$ cat src/rtl/control_sequencer.sv
`timescale 1ns/1ps
// control_sequencer
// Hardwired multi-cycle control unit for the 32-bit datapath. Sequences the
// instruction fetch (T0, T1, optional memory wait states, T2), decodes the
// opcode in T3 and then steps through the execute cycles for in, out, jr,
// jal, branch, nop and halt. Supports an inport stall handshake and a
// halt/resume mode.
//
// Ports
//   Clock          system clock, rising edge
//   clear          synchronous active-high reset
//   ir_opcode      IR[31:27], valid from T3 onwards
//   con_ff_bit     branch condition flip-flop
//   inport_valid   external device has input data
//   run_req        resume request, only honoured while halted
//   PCout..Mem_enable512x32   fetch / datapath controls
//   Gra..Cout      execute controls
//   alu_op         ALU opcode (zero except in the branch target add)
//   Run            high while executing, low while halted
//   illegal_op     one-cycle pulse in T3 on an undefined opcode
//   state_out      current state encoding, for debug
//
// Controls are a Moore decode of the state register. Two states also look
// at a registered datapath signal: T3 decodes the freshly loaded IR (and the
// inport handshake for an immediate in), B6 gates PCin with the CON FF.
module control_sequencer #(
    parameter int unsigned              OPCODE_WIDTH = 5,
    parameter int unsigned              MEM_WAIT     = 0,
    parameter logic [OPCODE_WIDTH-1:0]  OP_ADD       = 5'b00011,
    parameter logic [OPCODE_WIDTH-1:0]  OP_BR        = 5'b10011,
    parameter logic [OPCODE_WIDTH-1:0]  OP_JR        = 5'b10100,
    parameter logic [OPCODE_WIDTH-1:0]  OP_JAL       = 5'b10101,
    parameter logic [OPCODE_WIDTH-1:0]  OP_IN        = 5'b10110,
    parameter logic [OPCODE_WIDTH-1:0]  OP_OUT       = 5'b10111,
    parameter logic [OPCODE_WIDTH-1:0]  OP_NOP       = 5'b11000,
    parameter logic [OPCODE_WIDTH-1:0]  OP_HALT      = 5'b11001
) (
    input  logic                    Clock,
    input  logic                    clear,
    input  logic [OPCODE_WIDTH-1:0] ir_opcode,
    input  logic                    con_ff_bit,
    input  logic                    inport_valid,
    input  logic                    run_req,
    output logic                    PCout,
    output logic                    IncPC,
    output logic                    MARin,
    output logic                    Zin,
    output logic                    Zlo_out,
    output logic                    PCin,
    output logic                    MDRin,
    output logic                    MDRout,
    output logic                    IRin,
    output logic                    Mem_read,
    output logic                    Mem_enable512x32,
    output logic                    Gra,
    output logic                    Grb,
    output logic                    Rin,
    output logic                    Rout,
    output logic                    Inport_out,
    output logic                    outport_in,
    output logic                    CONin,
    output logic                    Yin,
    output logic                    Cout,
    output logic [OPCODE_WIDTH-1:0] alu_op,
    output logic                    Run,
    output logic                    illegal_op,
    output logic [4:0]              state_out
);

    localparam int unsigned WAIT_W = 3;
    // First value of the wait counter; T1W then lasts exactly MEM_WAIT cycles.
    localparam logic [WAIT_W-1:0] WAIT_LOAD =
        (MEM_WAIT == 0) ? '0 : WAIT_W'(MEM_WAIT - 1);

    typedef enum logic [4:0] {
        S_RST = 5'd0,
        S_T0  = 5'd1,
        S_T1  = 5'd2,
        S_T1W = 5'd3,
        S_T2  = 5'd4,
        S_T3  = 5'd5,
        S_INW = 5'd6,
        S_IN3 = 5'd7,
        S_J4  = 5'd8,
        S_B4  = 5'd9,
        S_B5  = 5'd10,
        S_B6  = 5'd11,
        S_HLT = 5'd12
    } state_t;

    state_t              state_q, state_d;
    logic [WAIT_W-1:0]   wait_q, wait_d;

    // State and wait-counter registers; clear overrides everything.
    always_ff @(posedge Clock) begin
        if (clear) begin
            state_q <= S_RST;
            wait_q  <= '0;
        end else begin
            state_q <= state_d;
            wait_q  <= wait_d;
        end
    end

    // Next-state and control decode.
    always_comb begin
        state_d          = state_q;
        wait_d           = wait_q;
        PCout            = 1'b0;
        IncPC            = 1'b0;
        MARin            = 1'b0;
        Zin              = 1'b0;
        Zlo_out          = 1'b0;
        PCin             = 1'b0;
        MDRin            = 1'b0;
        MDRout           = 1'b0;
        IRin             = 1'b0;
        Mem_read         = 1'b0;
        Mem_enable512x32 = 1'b0;
        Gra              = 1'b0;
        Grb              = 1'b0;
        Rin              = 1'b0;
        Rout             = 1'b0;
        Inport_out       = 1'b0;
        outport_in       = 1'b0;
        CONin            = 1'b0;
        Yin              = 1'b0;
        Cout             = 1'b0;
        alu_op           = '0;
        Run              = 1'b1;
        illegal_op       = 1'b0;

        case (state_q)
            S_RST: state_d = S_T0;

            // MAR <- PC, Z <- PC + 1
            S_T0: begin
                PCout   = 1'b1;
                IncPC   = 1'b1;
                MARin   = 1'b1;
                Zin     = 1'b1;
                state_d = S_T1;
            end

            // PC <- Z, start the memory read into MDR
            S_T1: begin
                Zlo_out          = 1'b1;
                PCin             = 1'b1;
                Mem_read         = 1'b1;
                Mem_enable512x32 = 1'b1;
                MDRin            = 1'b1;
                if (MEM_WAIT != 0) begin
                    wait_d  = WAIT_LOAD;
                    state_d = S_T1W;
                end else begin
                    state_d = S_T2;
                end
            end

            // Hold the read while the memory is slow
            S_T1W: begin
                Mem_read         = 1'b1;
                Mem_enable512x32 = 1'b1;
                MDRin            = 1'b1;
                if (wait_q == '0) begin
                    state_d = S_T2;
                end else begin
                    wait_d = wait_q - WAIT_W'(1);
                end
            end

            // IR <- MDR
            S_T2: begin
                MDRout  = 1'b1;
                IRin    = 1'b1;
                state_d = S_T3;
            end

            // Decode and first execute step
            S_T3: begin
                state_d = S_T0;
                case (ir_opcode)
                    OP_IN: begin
                        if (inport_valid) begin
                            Gra        = 1'b1;
                            Rin        = 1'b1;
                            Inport_out = 1'b1;
                        end else begin
                            state_d = S_INW;
                        end
                    end
                    OP_OUT: begin
                        Gra        = 1'b1;
                        Rout       = 1'b1;
                        outport_in = 1'b1;
                    end
                    OP_JR: begin
                        Gra  = 1'b1;
                        Rout = 1'b1;
                        PCin = 1'b1;
                    end
                    // Link: R[rb] <- PC
                    OP_JAL: begin
                        Grb     = 1'b1;
                        Rin     = 1'b1;
                        PCout   = 1'b1;
                        state_d = S_J4;
                    end
                    // Evaluate the branch condition into the CON FF
                    OP_BR: begin
                        Gra     = 1'b1;
                        Rout    = 1'b1;
                        CONin   = 1'b1;
                        state_d = S_B4;
                    end
                    OP_NOP:  state_d = S_T0;
                    OP_HALT: state_d = S_HLT;
                    default: illegal_op = 1'b1;
                endcase
            end

            // Stall until the input device has data
            S_INW: begin
                if (inport_valid) begin
                    state_d = S_IN3;
                end
            end

            S_IN3: begin
                Gra        = 1'b1;
                Rin        = 1'b1;
                Inport_out = 1'b1;
                state_d    = S_T0;
            end

            // PC <- R[ra]
            S_J4: begin
                Gra     = 1'b1;
                Rout    = 1'b1;
                PCin    = 1'b1;
                state_d = S_T0;
            end

            // Y <- PC
            S_B4: begin
                PCout   = 1'b1;
                Yin     = 1'b1;
                state_d = S_B5;
            end

            // Z <- Y + sign-extended offset
            S_B5: begin
                Cout    = 1'b1;
                Zin     = 1'b1;
                alu_op  = OP_ADD;
                state_d = S_B6;
            end

            // Only load the target into PC when the branch is taken
            S_B6: begin
                Zlo_out = 1'b1;
                PCin    = con_ff_bit;
                state_d = S_T0;
            end

            S_HLT: begin
                Run = 1'b0;
                if (run_req) begin
                    state_d = S_T0;
                end
            end

            default: state_d = S_RST;
        endcase
    end

    assign state_out = state_q;

endmodule

$ cat config.mk
export PLATFORM = asap7
export DESIGN_NAME = control_sequencer
export DESIGN_NICKNAME = d
export VERILOG_FILES = /design/src/rtl/control_sequencer.sv
export SDC_FILE = /design/constraint.sdc
export NUM_CORES = 1
export LEC_CHECK = 0
export BUFFER_PORTS_ARGS = -buffer_cell BUFx4_ASAP7_75t_R
export CORE_MARGIN = 1
export CORE_UTILIZATION = 48
export CORNER = TC
export DETAILED_ROUTE_END_ITERATION = 16
export PLACE_DENSITY = 0.81
export SLEW_MARGIN = 20
export SYNTH_ARGS = -nofsm -noshare
export SYNTH_HDL_FRONTEND = slang
export SYNTH_SLANG_ARGS = --single-unit
$ cat constraint.sdc
# times in ps, capacitances in fF
create_clock -name Clock -period 310 [get_ports Clock]
set_input_delay 62 -clock Clock [delete_from_list [all_inputs] [get_ports Clock]]
set_output_delay 62 -clock Clock [all_outputs]
set_load 1 [all_outputs]
==> run_results.csv, run 1 <==
group,metric,value,unit
pwr,p_int,77.1,uW
clock_network,cts.sinks,7,
pwr,p_sw_share,32.5,%
cells_and_area,final_common_cell,"BUFx4",
timing,holdWs,56.2,ps
setup_path,start_kind,"register",
setup_path,rr_worst_depth,6,
place,gp_congestion,0.485,
synthesis,ys_seq_area_share,17.2,%
synthesis,synth_top_area_share,17.2,%
worst_hold_path,hold_class,"primary input to register",
cells_and_area,antenna_cells,0,
pwr,max-vdd-ir-drop,0.00521,V
place,place.port_buffers,37,
pwr,p_per_area,6710,nW/um^2
timing,setup_viol,0,
detailed_routing,detail-route-antenna-nets,0,
setup_path,max_stage_delay,60,ps
run_status,status,"complete, no violations",
grt,grt_pass1_vias,1126,
clock_network,cts_tree,"done",
detailed_routing,drtPass1Iterations,2,
clock_network,clk_pin_slew_worst_paths,15,ps
setup_path,worst-r2r-setup-slack,68,ps
detailed_routing,routed_via_density,6.24,
timing,finClkSkew,1.85,ps
timing,slew_viol_final,0,
detailed_routing,totalWireLength,296,um
place,postPlaceCellArea,16.0,um^2
clock_network,cts_buffers,3,
setup_path,worstPathRequired,248,ps
grt,grt_overflow,0,
die,fp.coreArea,23.9,um^2
setup_path,crit_chain,"BUFx3 > AND2x2 > OAI21x1 > OAI21x1 > AO32x1 > BUFx4",
die,dieArea,48.6,um^2
setup_path,path_max_fanout,10,
pwr,power,114,uW
setup_path,cp.arrival,243,ps
worst_hold_path,hold_end,"wait_q[2]",
setup_path,r2r-end,"state_out[0]",
worst_hold_path,whs_path_depth,3,
synthesis,ys_types,29,
pwr,p_leak,0.0197,uW
setup_path,slowest_stage,"DFFHQNx1",
worst_hold_path,hp-start,"clear",
place,place_hpwl,242,um
pwr,combinationalPowerShare,52.8,%
cells_and_area,syn2layout_area_growth,43.7,%
clock_network,htree_levels,1,
synthesis,ys_seq_elements,7,
synthesis,syn_avg_cell_area,0.102,um^2
grt,grt_max_degree,13,
die,die_y,6.97,um
timing,period_needed,305,ps
die,io-pin-count,42,
synthesis,synth_cells,116,
clock_network,cts-root-buf,"BUFx2",
grt,grt_pass1_wl,470,um
detailed_routing,drc_errors,0,
timing,rsz0062_at_grt,"true",
place,dp.cells,181,
detailed_routing,detail_route.wl_per_cell,1.54,um
detailed_routing,dr_total_vias,1198,
synthesis,yosys_warnings,1,
setup_path,r2r-start,"state_out[3]",
cells_and_area,mostFrequentLayoutCells,"BUFx4 (36), BUFx3 (13), INVx1 (11)",
setup_path,crit_type,"register to primary output",
pwr,p_clk_share,19.8,%
timing,slew_headroom,83.1,%
setup_path,crit_path_frequent_cell,"OAI21x1",
timing,max_freq,3.28,GHz
cells_and_area,nets,167,
setup_path,crit_path_end_kind,"primary output",
timing,tightest_slew,54.1,ps
cells_and_area,drive_above_1_share,57.1,%
timing,fin_setup_tns,0,ps
timing,post-route-period-util,98.3,%
grt,grtUsageTotal,7.28,%
clock_network,clk_path_buf_depth,2,
detailed_routing,drt_iter0_markers,43,
cells_and_area,postLayoutCellArea,17.0,um^2
timing,hold_viol,0,
die,start_util,49.6,%
synthesis,synth_largest_area_cell,"DFFHQNx1",
synthesis,synthTopCellsByArea,"DFFHQNx1 (17%), BUFx2 (8.6%), AND3x1 (8.1%)",
pwr,p_switching,37.1,uW
die,die_w,6.97,um
clock_network,clock_latency,37,ps
cells_and_area,fin_cells,192,
run,maxCapViolCount,0,
pwr,seqPwrFrac,27.4,%
synthesis,synth_area,11.9,um^2
die,std_cell_rows,18,
[stage by stage]
stage	utilization, %	setup WS [ps]
2_1_floorplan	-	37.6
3_3_place_gp	67.1	11.3
3_5_place_dp	67.1	7.92
4_1_cts	69.5	1.71
5_1_grt	71.3	-1.32
6_report	71.3	5.35
[critical path: cells and delay by family, from the launching register on]
family	cells	cell delay (ps)
and+or+nand+nor	1	27
AOI/OAI and AO/OA	3	57
DFF	1	60
buffers and inverters	2	60
[what timing repair did]
| item | CTS | global route |
|---|---|---|
| endpoints found under the hold margin | 0 | 0 |
| setup endpoints to repair | 3 | 7 |
| pin swaps | 1 | 2 |
| gates resized for setup | 1 | 3 |
| setup buffers | 3 | 5 |
| hold buffers | 0 | 0 |
[worst max-delay path by stage]
stage                 start   end  slack, ps  cells past startpoint
3_3_place_gp   ir_opcode[3]   Gra         11                      7
4_1_cts        state_out[2]   Gra          2                      6
3_5_place_dp   ir_opcode[3]   Gra          8                      7
2_1_floorplan  state_out[3]   Gra         38                      5
6_report       state_out[0]  PCin          5                      6
5_1_grt        state_out[0]  PCin         -1                      6
[power by group through the flow]
stage	Sequential, uW	Combinational, uW	Clock (uW)
3_3_place_gp	32.1	54.7	0
4_1_cts	31.3	56.5	22.9
5_1_grt	31.3	62.8	24.2
2_1_floorplan	31.9	36.6	0
6_report	31.3	60.4	22.6
3_5_place_dp	32.1	55.2	0
[routing by layer]
metal | global-route usage [%] | wire (um) | vias up
M1 | - | - | 472
M6 | 0 | 0 | 0
M7 | 0 | 0 | -
M3 | 15.3 | 148 | 83
M4 | 3.06 | 27 | 22
M2 | 14.6 | 107 | 621
M5 | 2.35 | 13 | 0
[flip-flops by register name, indices dropped and copies added (netlist names)]
| register | cells |
|---|---|
| wait_q | 3 |
| state_out | 4 |
[area by class of cell]
class	instances	area, um^2
clock buffers	4	0.292
fillers	153	6.85
inverters	16	0.831
multi-input cells	75	7.71
flip-flops and latches	7	2.04
well taps	36	1.05
tie cells	4	0.175
repair buffers	50	4.93
[cell families after synthesis]
logic type                Yosys count  synth area share (%)
and+or+nand+nor                    48                  38.9
buffers and inverters              33                  18.0
AOI/OAI and AO/OA                  24                  21.5
DFF                                 7                  17.2
xor gates and xnor gates            3                  4.06
other                               1                 0.369
[cells in the mapped netlist]
cell / number
BUFx2: 14
AND3x1: 11
INVx1: 11
AND2x2: 9
DFFHQNx1: 7
OA21x2: 7
AND4x1: 6
AO21x1: 6
AND5x1: 4
OA211x2: 4
AND4x2: 3
AOI21x1: 3
INVx2: 3
NOR2x1: 3
OR2x2: 3
OR3x1: 3
OR4x1: 3
BUFx3: 2
NAND2x1: 2
OAI21x1: 2
XOR2x2: 2
AO221x1: 1
AO32x1: 1
BUFx4f: 1
INVx3: 1
INVx4: 1
NAND3x1: 1
TIELOx1: 1
XNOR2x2: 1
No activity file was read; power rests on OpenSTA's default activity.
==> inputs of run 2 (changes only) <==
- CELL_PAD_IN_SITES_DETAIL_PLACEMENT: unset -> 1
- CELL_PAD_IN_SITES_GLOBAL_PLACEMENT: unset -> 1
- CORE_UTILIZATION: 48 -> 34
- PLACE_DENSITY: 0.81 -> unset
- PLACE_DENSITY_LB_ADDON: unset -> 0.1
==> run_results.csv, run 2 (synthesis results as in run 1) <==
group,metric,value,unit
die,start_util,35.8,%
grt,grt_pass1_vias,1174,
setup_path,path_max_fanout,4,
detailed_routing,totalWireLength,326,um
grt,grtUsageTotal,6.49,%
pwr,combinationalPowerShare,51.9,%
die,fp.coreArea,33.1,um^2
cells_and_area,final_common_cell,"BUFx4",
detailed_routing,drt_iter0_markers,39,
die,std_cell_rows,21,
grt,grt_max_degree,13,
pwr,p_clk_share,19.7,%
setup_path,crit_type,"primary input to primary output",
setup_path,r2r-start,"state_out[1]",
timing,holdWs,57.0,ps
cells_and_area,antenna_cells,0,
timing,slew_viol_final,0,
clock_network,hold_buffers,0,
clock_network,clk_pin_slew_worst_paths,15,ps
setup_path,crit_path_end_kind,"primary output",
clock_network,htree_levels,1,
grt,grt_overflow,0,
pwr,p_int,76.5,uW
run_status,status,"complete, no violations",
grt,grt_pass1_wl,520,um
worst_hold_path,whs_path_depth,3,
die,die_w,7.90,um
cells_and_area,nets,164,
setup_path,start_kind,"primary input",
pwr,p_per_area,6690,nW/um^2
cells_and_area,mostFrequentLayoutCells,"BUFx4 (37), INVx1 (11), AND3x1 (10)",
worst_hold_path,hold_class,"primary input to register",
timing,slew_headroom,83.0,%
clock_network,cts_tree,"done",
run,maxCapViolCount,0,
detailed_routing,routed_via_density,5.87,
cells_and_area,syn2layout_area_growth,42.8,%
setup_path,rr_worst_depth,6,
detailed_routing,detail-route-antenna-nets,0,
setup_path,r2r-end,"state_out[3]",
pwr,max-vdd-ir-drop,0.00438,V
setup_path,worstPathRequired,248,ps
place,place.port_buffers,37,
timing,hold_viol,0,
place,dpl_worst_slack,7.56,ps
worst_hold_path,hold_end,"wait_q[2]",
cells_and_area,final.fill_count,296,
detailed_routing,dr_total_vias,1145,
cells_and_area,drive_above_1_share,56.9,%
die,die_y,7.90,um
cells_and_area,largest_reg_flops,4,
clock_network,clk_path_buf_depth,2,
place,place_hpwl,263,um
timing,rsz0062_at_grt,"false",
detailed_routing,drtPass1Iterations,3,
timing,max_freq,3.30,GHz
clock_network,clock_latency,36,ps
timing,setup_slack,6.75,ps
timing,setup_viol,0,
pwr,p_leak,0.0192,uW
setup_path,worst-r2r-setup-slack,47,ps
timing,fin_setup_tns,0,ps
clock_network,cts-root-buf,"BUFx2",
place,gp_congestion,0.486,
timing,period_needed,303,ps
timing,post-route-period-util,97.8,%
timing,finClkSkew,1.73,ps
timing,tightest_slew,54.5,ps
pwr,seqPwrFrac,28.4,%
setup_path,cp.arrival,241,ps
detailed_routing,detail_route.wl_per_cell,1.67,um
clock_network,cts.sinks,7,
detailed_routing,drc_errors,0,
worst_hold_path,hp-start,"clear",
die,io-pin-count,42,
pwr,p_switching,36.8,uW
clock_network,cts_buffers,3,
die,dieArea,62.5,um^2
pwr,p_sw_share,32.5,%
run 2: worst max-delay path by stage:
| stage | start | to | cells after the start |
|---|---|---|---|
| global placement | ir_opcode[3] | Gra | 7 |
| detailed placement | ir_opcode[3] | Gra | 7 |
| floorplan | state_out[3] | Gra | 5 |
| global route | state_out[0] | Rin | 5 |
| finish | ir_opcode[3] | Gra | 7 |
| CTS | state_out[2] | Rin | 5 |
run 2: repair_timing:
| item | 4_1_cts | 5_1_grt |
|---|---|---|
| resized for setup | 1 | 2 |
| endpoints found under the hold margin | 0 | 0 |
| setup endpoints to repair | 2 | 3 |
| setup buffers | 1 | 3 |
run 2: cell type report:
| cell class | count | area (um^2) | share of cell area (%) |
|---|---|---|---|
| clock buffers | 4 | 0.292 | 1.72 |
| inverters | 16 | 0.816 | 4.82 |
| multi-input cells | 75 | 7.65 | 45.2 |
| flip-flops and latches | 7 | 2.06 | 12.1 |
| well taps | 42 | 1.22 | 7.24 |
| tie cells | 4 | 0.175 | 1.03 |
| repair buffers | 47 | 4.71 | 27.8 |
run 2: stage by stage:
stage / area [um^2] / utilization, % / total power, uW / instances
finish: 16.9 / 51.2 / 113 / 195
global placement: 16.2 / 49.0 / 88.0 / 187
floorplan: 12.0 / - / 68.5 / 119
detailed placement: 16.2 / 49.0 / 88.3 / 187
global route: 16.9 / 51.2 / 118 / 195
CTS: 16.6 / 50.2 / 111 / 192
run 2: critical path, cell delays in order:
cell     delay [ps]
BUFx4            25
INVx2            13
AND3x1           35
AND4x1           32
OA211x2          29
OR2x2            21
BUFx4            23
run 2: layer usage:
layer	GRT usage, %	wire length (um)	vias up
M1	-	-	466
M2	14.4	129	592
M3	12.9	145	65
M4	1.79	33	22
M5	2.50	17	0
M6	0	0	0
M7	0	0	-
run 2: power by group through the flow:
stage	Combinational [uW]	Sequential [uW]	Clock (uW)
after global routing	61.6	32.2	23.9
final	58.8	32.2	22.4
after detailed placement	55.7	32.6	0
after CTS	56.2	31.8	22.6
after global placement	55.4	32.6	0
after floorplan	36.6	31.9	0
==> inputs of run 3 (changes only) <==
==> constraint.sdc (replaced) <==
# times in ps, capacitances in fF
create_clock -name Clock -period 310 [get_ports Clock]
set_input_delay 46.5 -clock Clock [delete_from_list [all_inputs] [get_ports Clock]]
set_output_delay 46.5 -clock Clock [all_outputs]
set_load 1 [all_outputs]
==> run_results.csv, run 3 (synthesis results as in run 1) <==
group,metric,value,unit
run_status,status,"complete, no violations",
pwr,p_leak,0.0181,uW
die,std_cell_rows,21,
detailed_routing,detail-route-antenna-nets,0,
cells_and_area,final_common_cell,"BUFx4",
die,dieArea,62.5,um^2
clock_network,clk_path_buf_depth,2,
clock_network,cts_setup_buffers,0,
setup_path,cp.arrival,251,ps
clock_network,clk_pin_slew_worst_paths,15,ps
setup_path,worstPathRequired,264,ps
place,gp_congestion,0.483,
detailed_routing,routed_via_density,5.98,
timing,tightest_slew,54.3,ps
timing,rsz0062_at_grt,"false",
clock_network,clock_latency,37,ps
setup_path,crit_chain,"INVx2 > AND3x1 > OAI21x1 > OAI21x1 > AO32x1 > BUFx4",
setup_path,max_stage_delay,71,ps
setup_path,cp_num_buf_inv,2,
run,maxCapViolCount,0,
cells_and_area,multi_input_area,7.65,um^2
clock_network,cts_resized,0,
clock_network,cts_buffers,3,
grt,grtUsageTotal,6.14,%
detailed_routing,totalWireLength,304,um
setup_path,path_delay_family,"flip-flops",
grt,grt_overflow,0,
timing,finClkSkew,1.82,ps
clock_network,cts-root-buf,"BUFx2",
timing,holdWs,40.6,ps
die,die_w,7.90,um
grt,grt_pass1_wl,484,um
grt,grt_max_degree,13,
die,fp.coreArea,33.1,um^2
cells_and_area,drive_above_1_share,54.4,%
pwr,p_per_area,6670,nW/um^2
setup_path,crit_path_frequent_cell,"OAI21x1",
detailed_routing,dr_total_vias,1131,
place,place.port_buffers,37,
detailed_routing,drt_iter0_markers,37,
cells_and_area,largest_reg_flops,4,
timing,fin_setup_tns,0,ps
worst_hold_path,hold_class,"primary input to register",
cells_and_area,syn2layout_area_growth,37.8,%
timing,hold_viol,0,
worst_hold_path,whs_path_depth,3,
setup_path,start_kind,"register",
clock_network,hold_buffers,0,
setup_path,rr_worst_depth,5,
setup_path,cp_num_cells,6,
cells_and_area,final.fill_count,264,
setup_path,crit_path_end_kind,"primary output",
place,place_hpwl,256,um
timing,setup_viol,0,
clock_network,htree_levels,1,
detailed_routing,detail_route.wl_per_cell,1.61,um
grt,grt_pass1_vias,1089,
die,start_util,35.8,%
cells_and_area,fin_cells,189,
die,io-pin-count,42,
clock_network,cts.sinks,7,
cells_and_area,mostFrequentLayoutCells,"BUFx4 (37), INVx1 (11), AND3x1 (10)",
die,die_y,7.90,um
timing,post-route-period-util,95.9,%
clock_network,cts_tree,"done",
pwr,max-vdd-ir-drop,0.00327,V
setup_path,crit_type,"register to primary output",
timing,slew_headroom,83.0,%
timing,max_freq,3.36,GHz
place,dp.cells,185,
cells_and_area,nets,158,
cells_and_area,antenna_cells,0,
timing,slew_viol_final,0,
detailed_routing,drc_errors,0,
timing,period_needed,297,ps
setup_path,slowest_stage,"DFFHQNx1",
setup_path,path_max_fanout,12,
detailed_routing,drtPass1Iterations,2,
cells_and_area,area.sequential,2.04,um^2
run 3: cell count changes in the layout (fill, tap and decap cells not counted), sizes merged:
| cell | change |
|---|---|
| BUF | -6 |
run 3: final cells by class:
cell class / count / share of cell area (%)
Multi-Input combinational cell: 75 / 46.9
Tie cell: 4 / 1.07
Sequential cell: 7 / 12.5
Timing Repair Buffer: 41 / 25.3
Clock buffer: 4 / 1.79
Inverter: 16 / 5.00
Tap cell: 42 / 7.50
run 3: path summary, 6_finish.rpt:
kind,startpoint,end,slack (ps)
worst max-delay path,state_out[1],PCin,13
worst min register to register,wait_q[2],wait_q[2],70
worst min-delay path,clear,wait_q[2],41
worst max register to register,state_out[1],state_out[3],63
run 3: where the power goes:
group          internal (uW)  leakage, uW  switching [uW]
sequential              29.5      0.00155            2.12
clock                   13.0     0.000273            9.61
combinational           30.5       0.0162            24.2
run 3: worst reg2reg max path, stage by stage (launching register included):
cell and delay, ps:
DFFHQNx1 69, INVx2 35, AND5x1 54, OR3x1 27, AO21x1 22, OA211x2 27
run 3: per-stage QoR:
stage	utilization (%)	area (um^2)	total power, uW	setup slack, ps
final	49.4	16.3	109	12.8
after global routing	49.4	16.3	113	2.30
after CTS	49.3	16.3	110	8.74
after detailed placement	48.5	16.0	87.4	38.3
after global placement	48.5	16.0	87.2	41.8
after floorplan	-	12.0	68.5	53.1
run 3: metal layers:
| metal | vias up | GRT usage [%] | wire (um) |
|---|---|---|---|
| M5 | 0 | 2.50 | 17 |
| M1 | 454 | - | - |
| M3 | 64 | 11.5 | 132 |
| M2 | 591 | 13.9 | 120 |
| M7 | - | 0 | 0 |
| M6 | 0 | 0 | 0 |
| M4 | 22 | 2.27 | 34 |
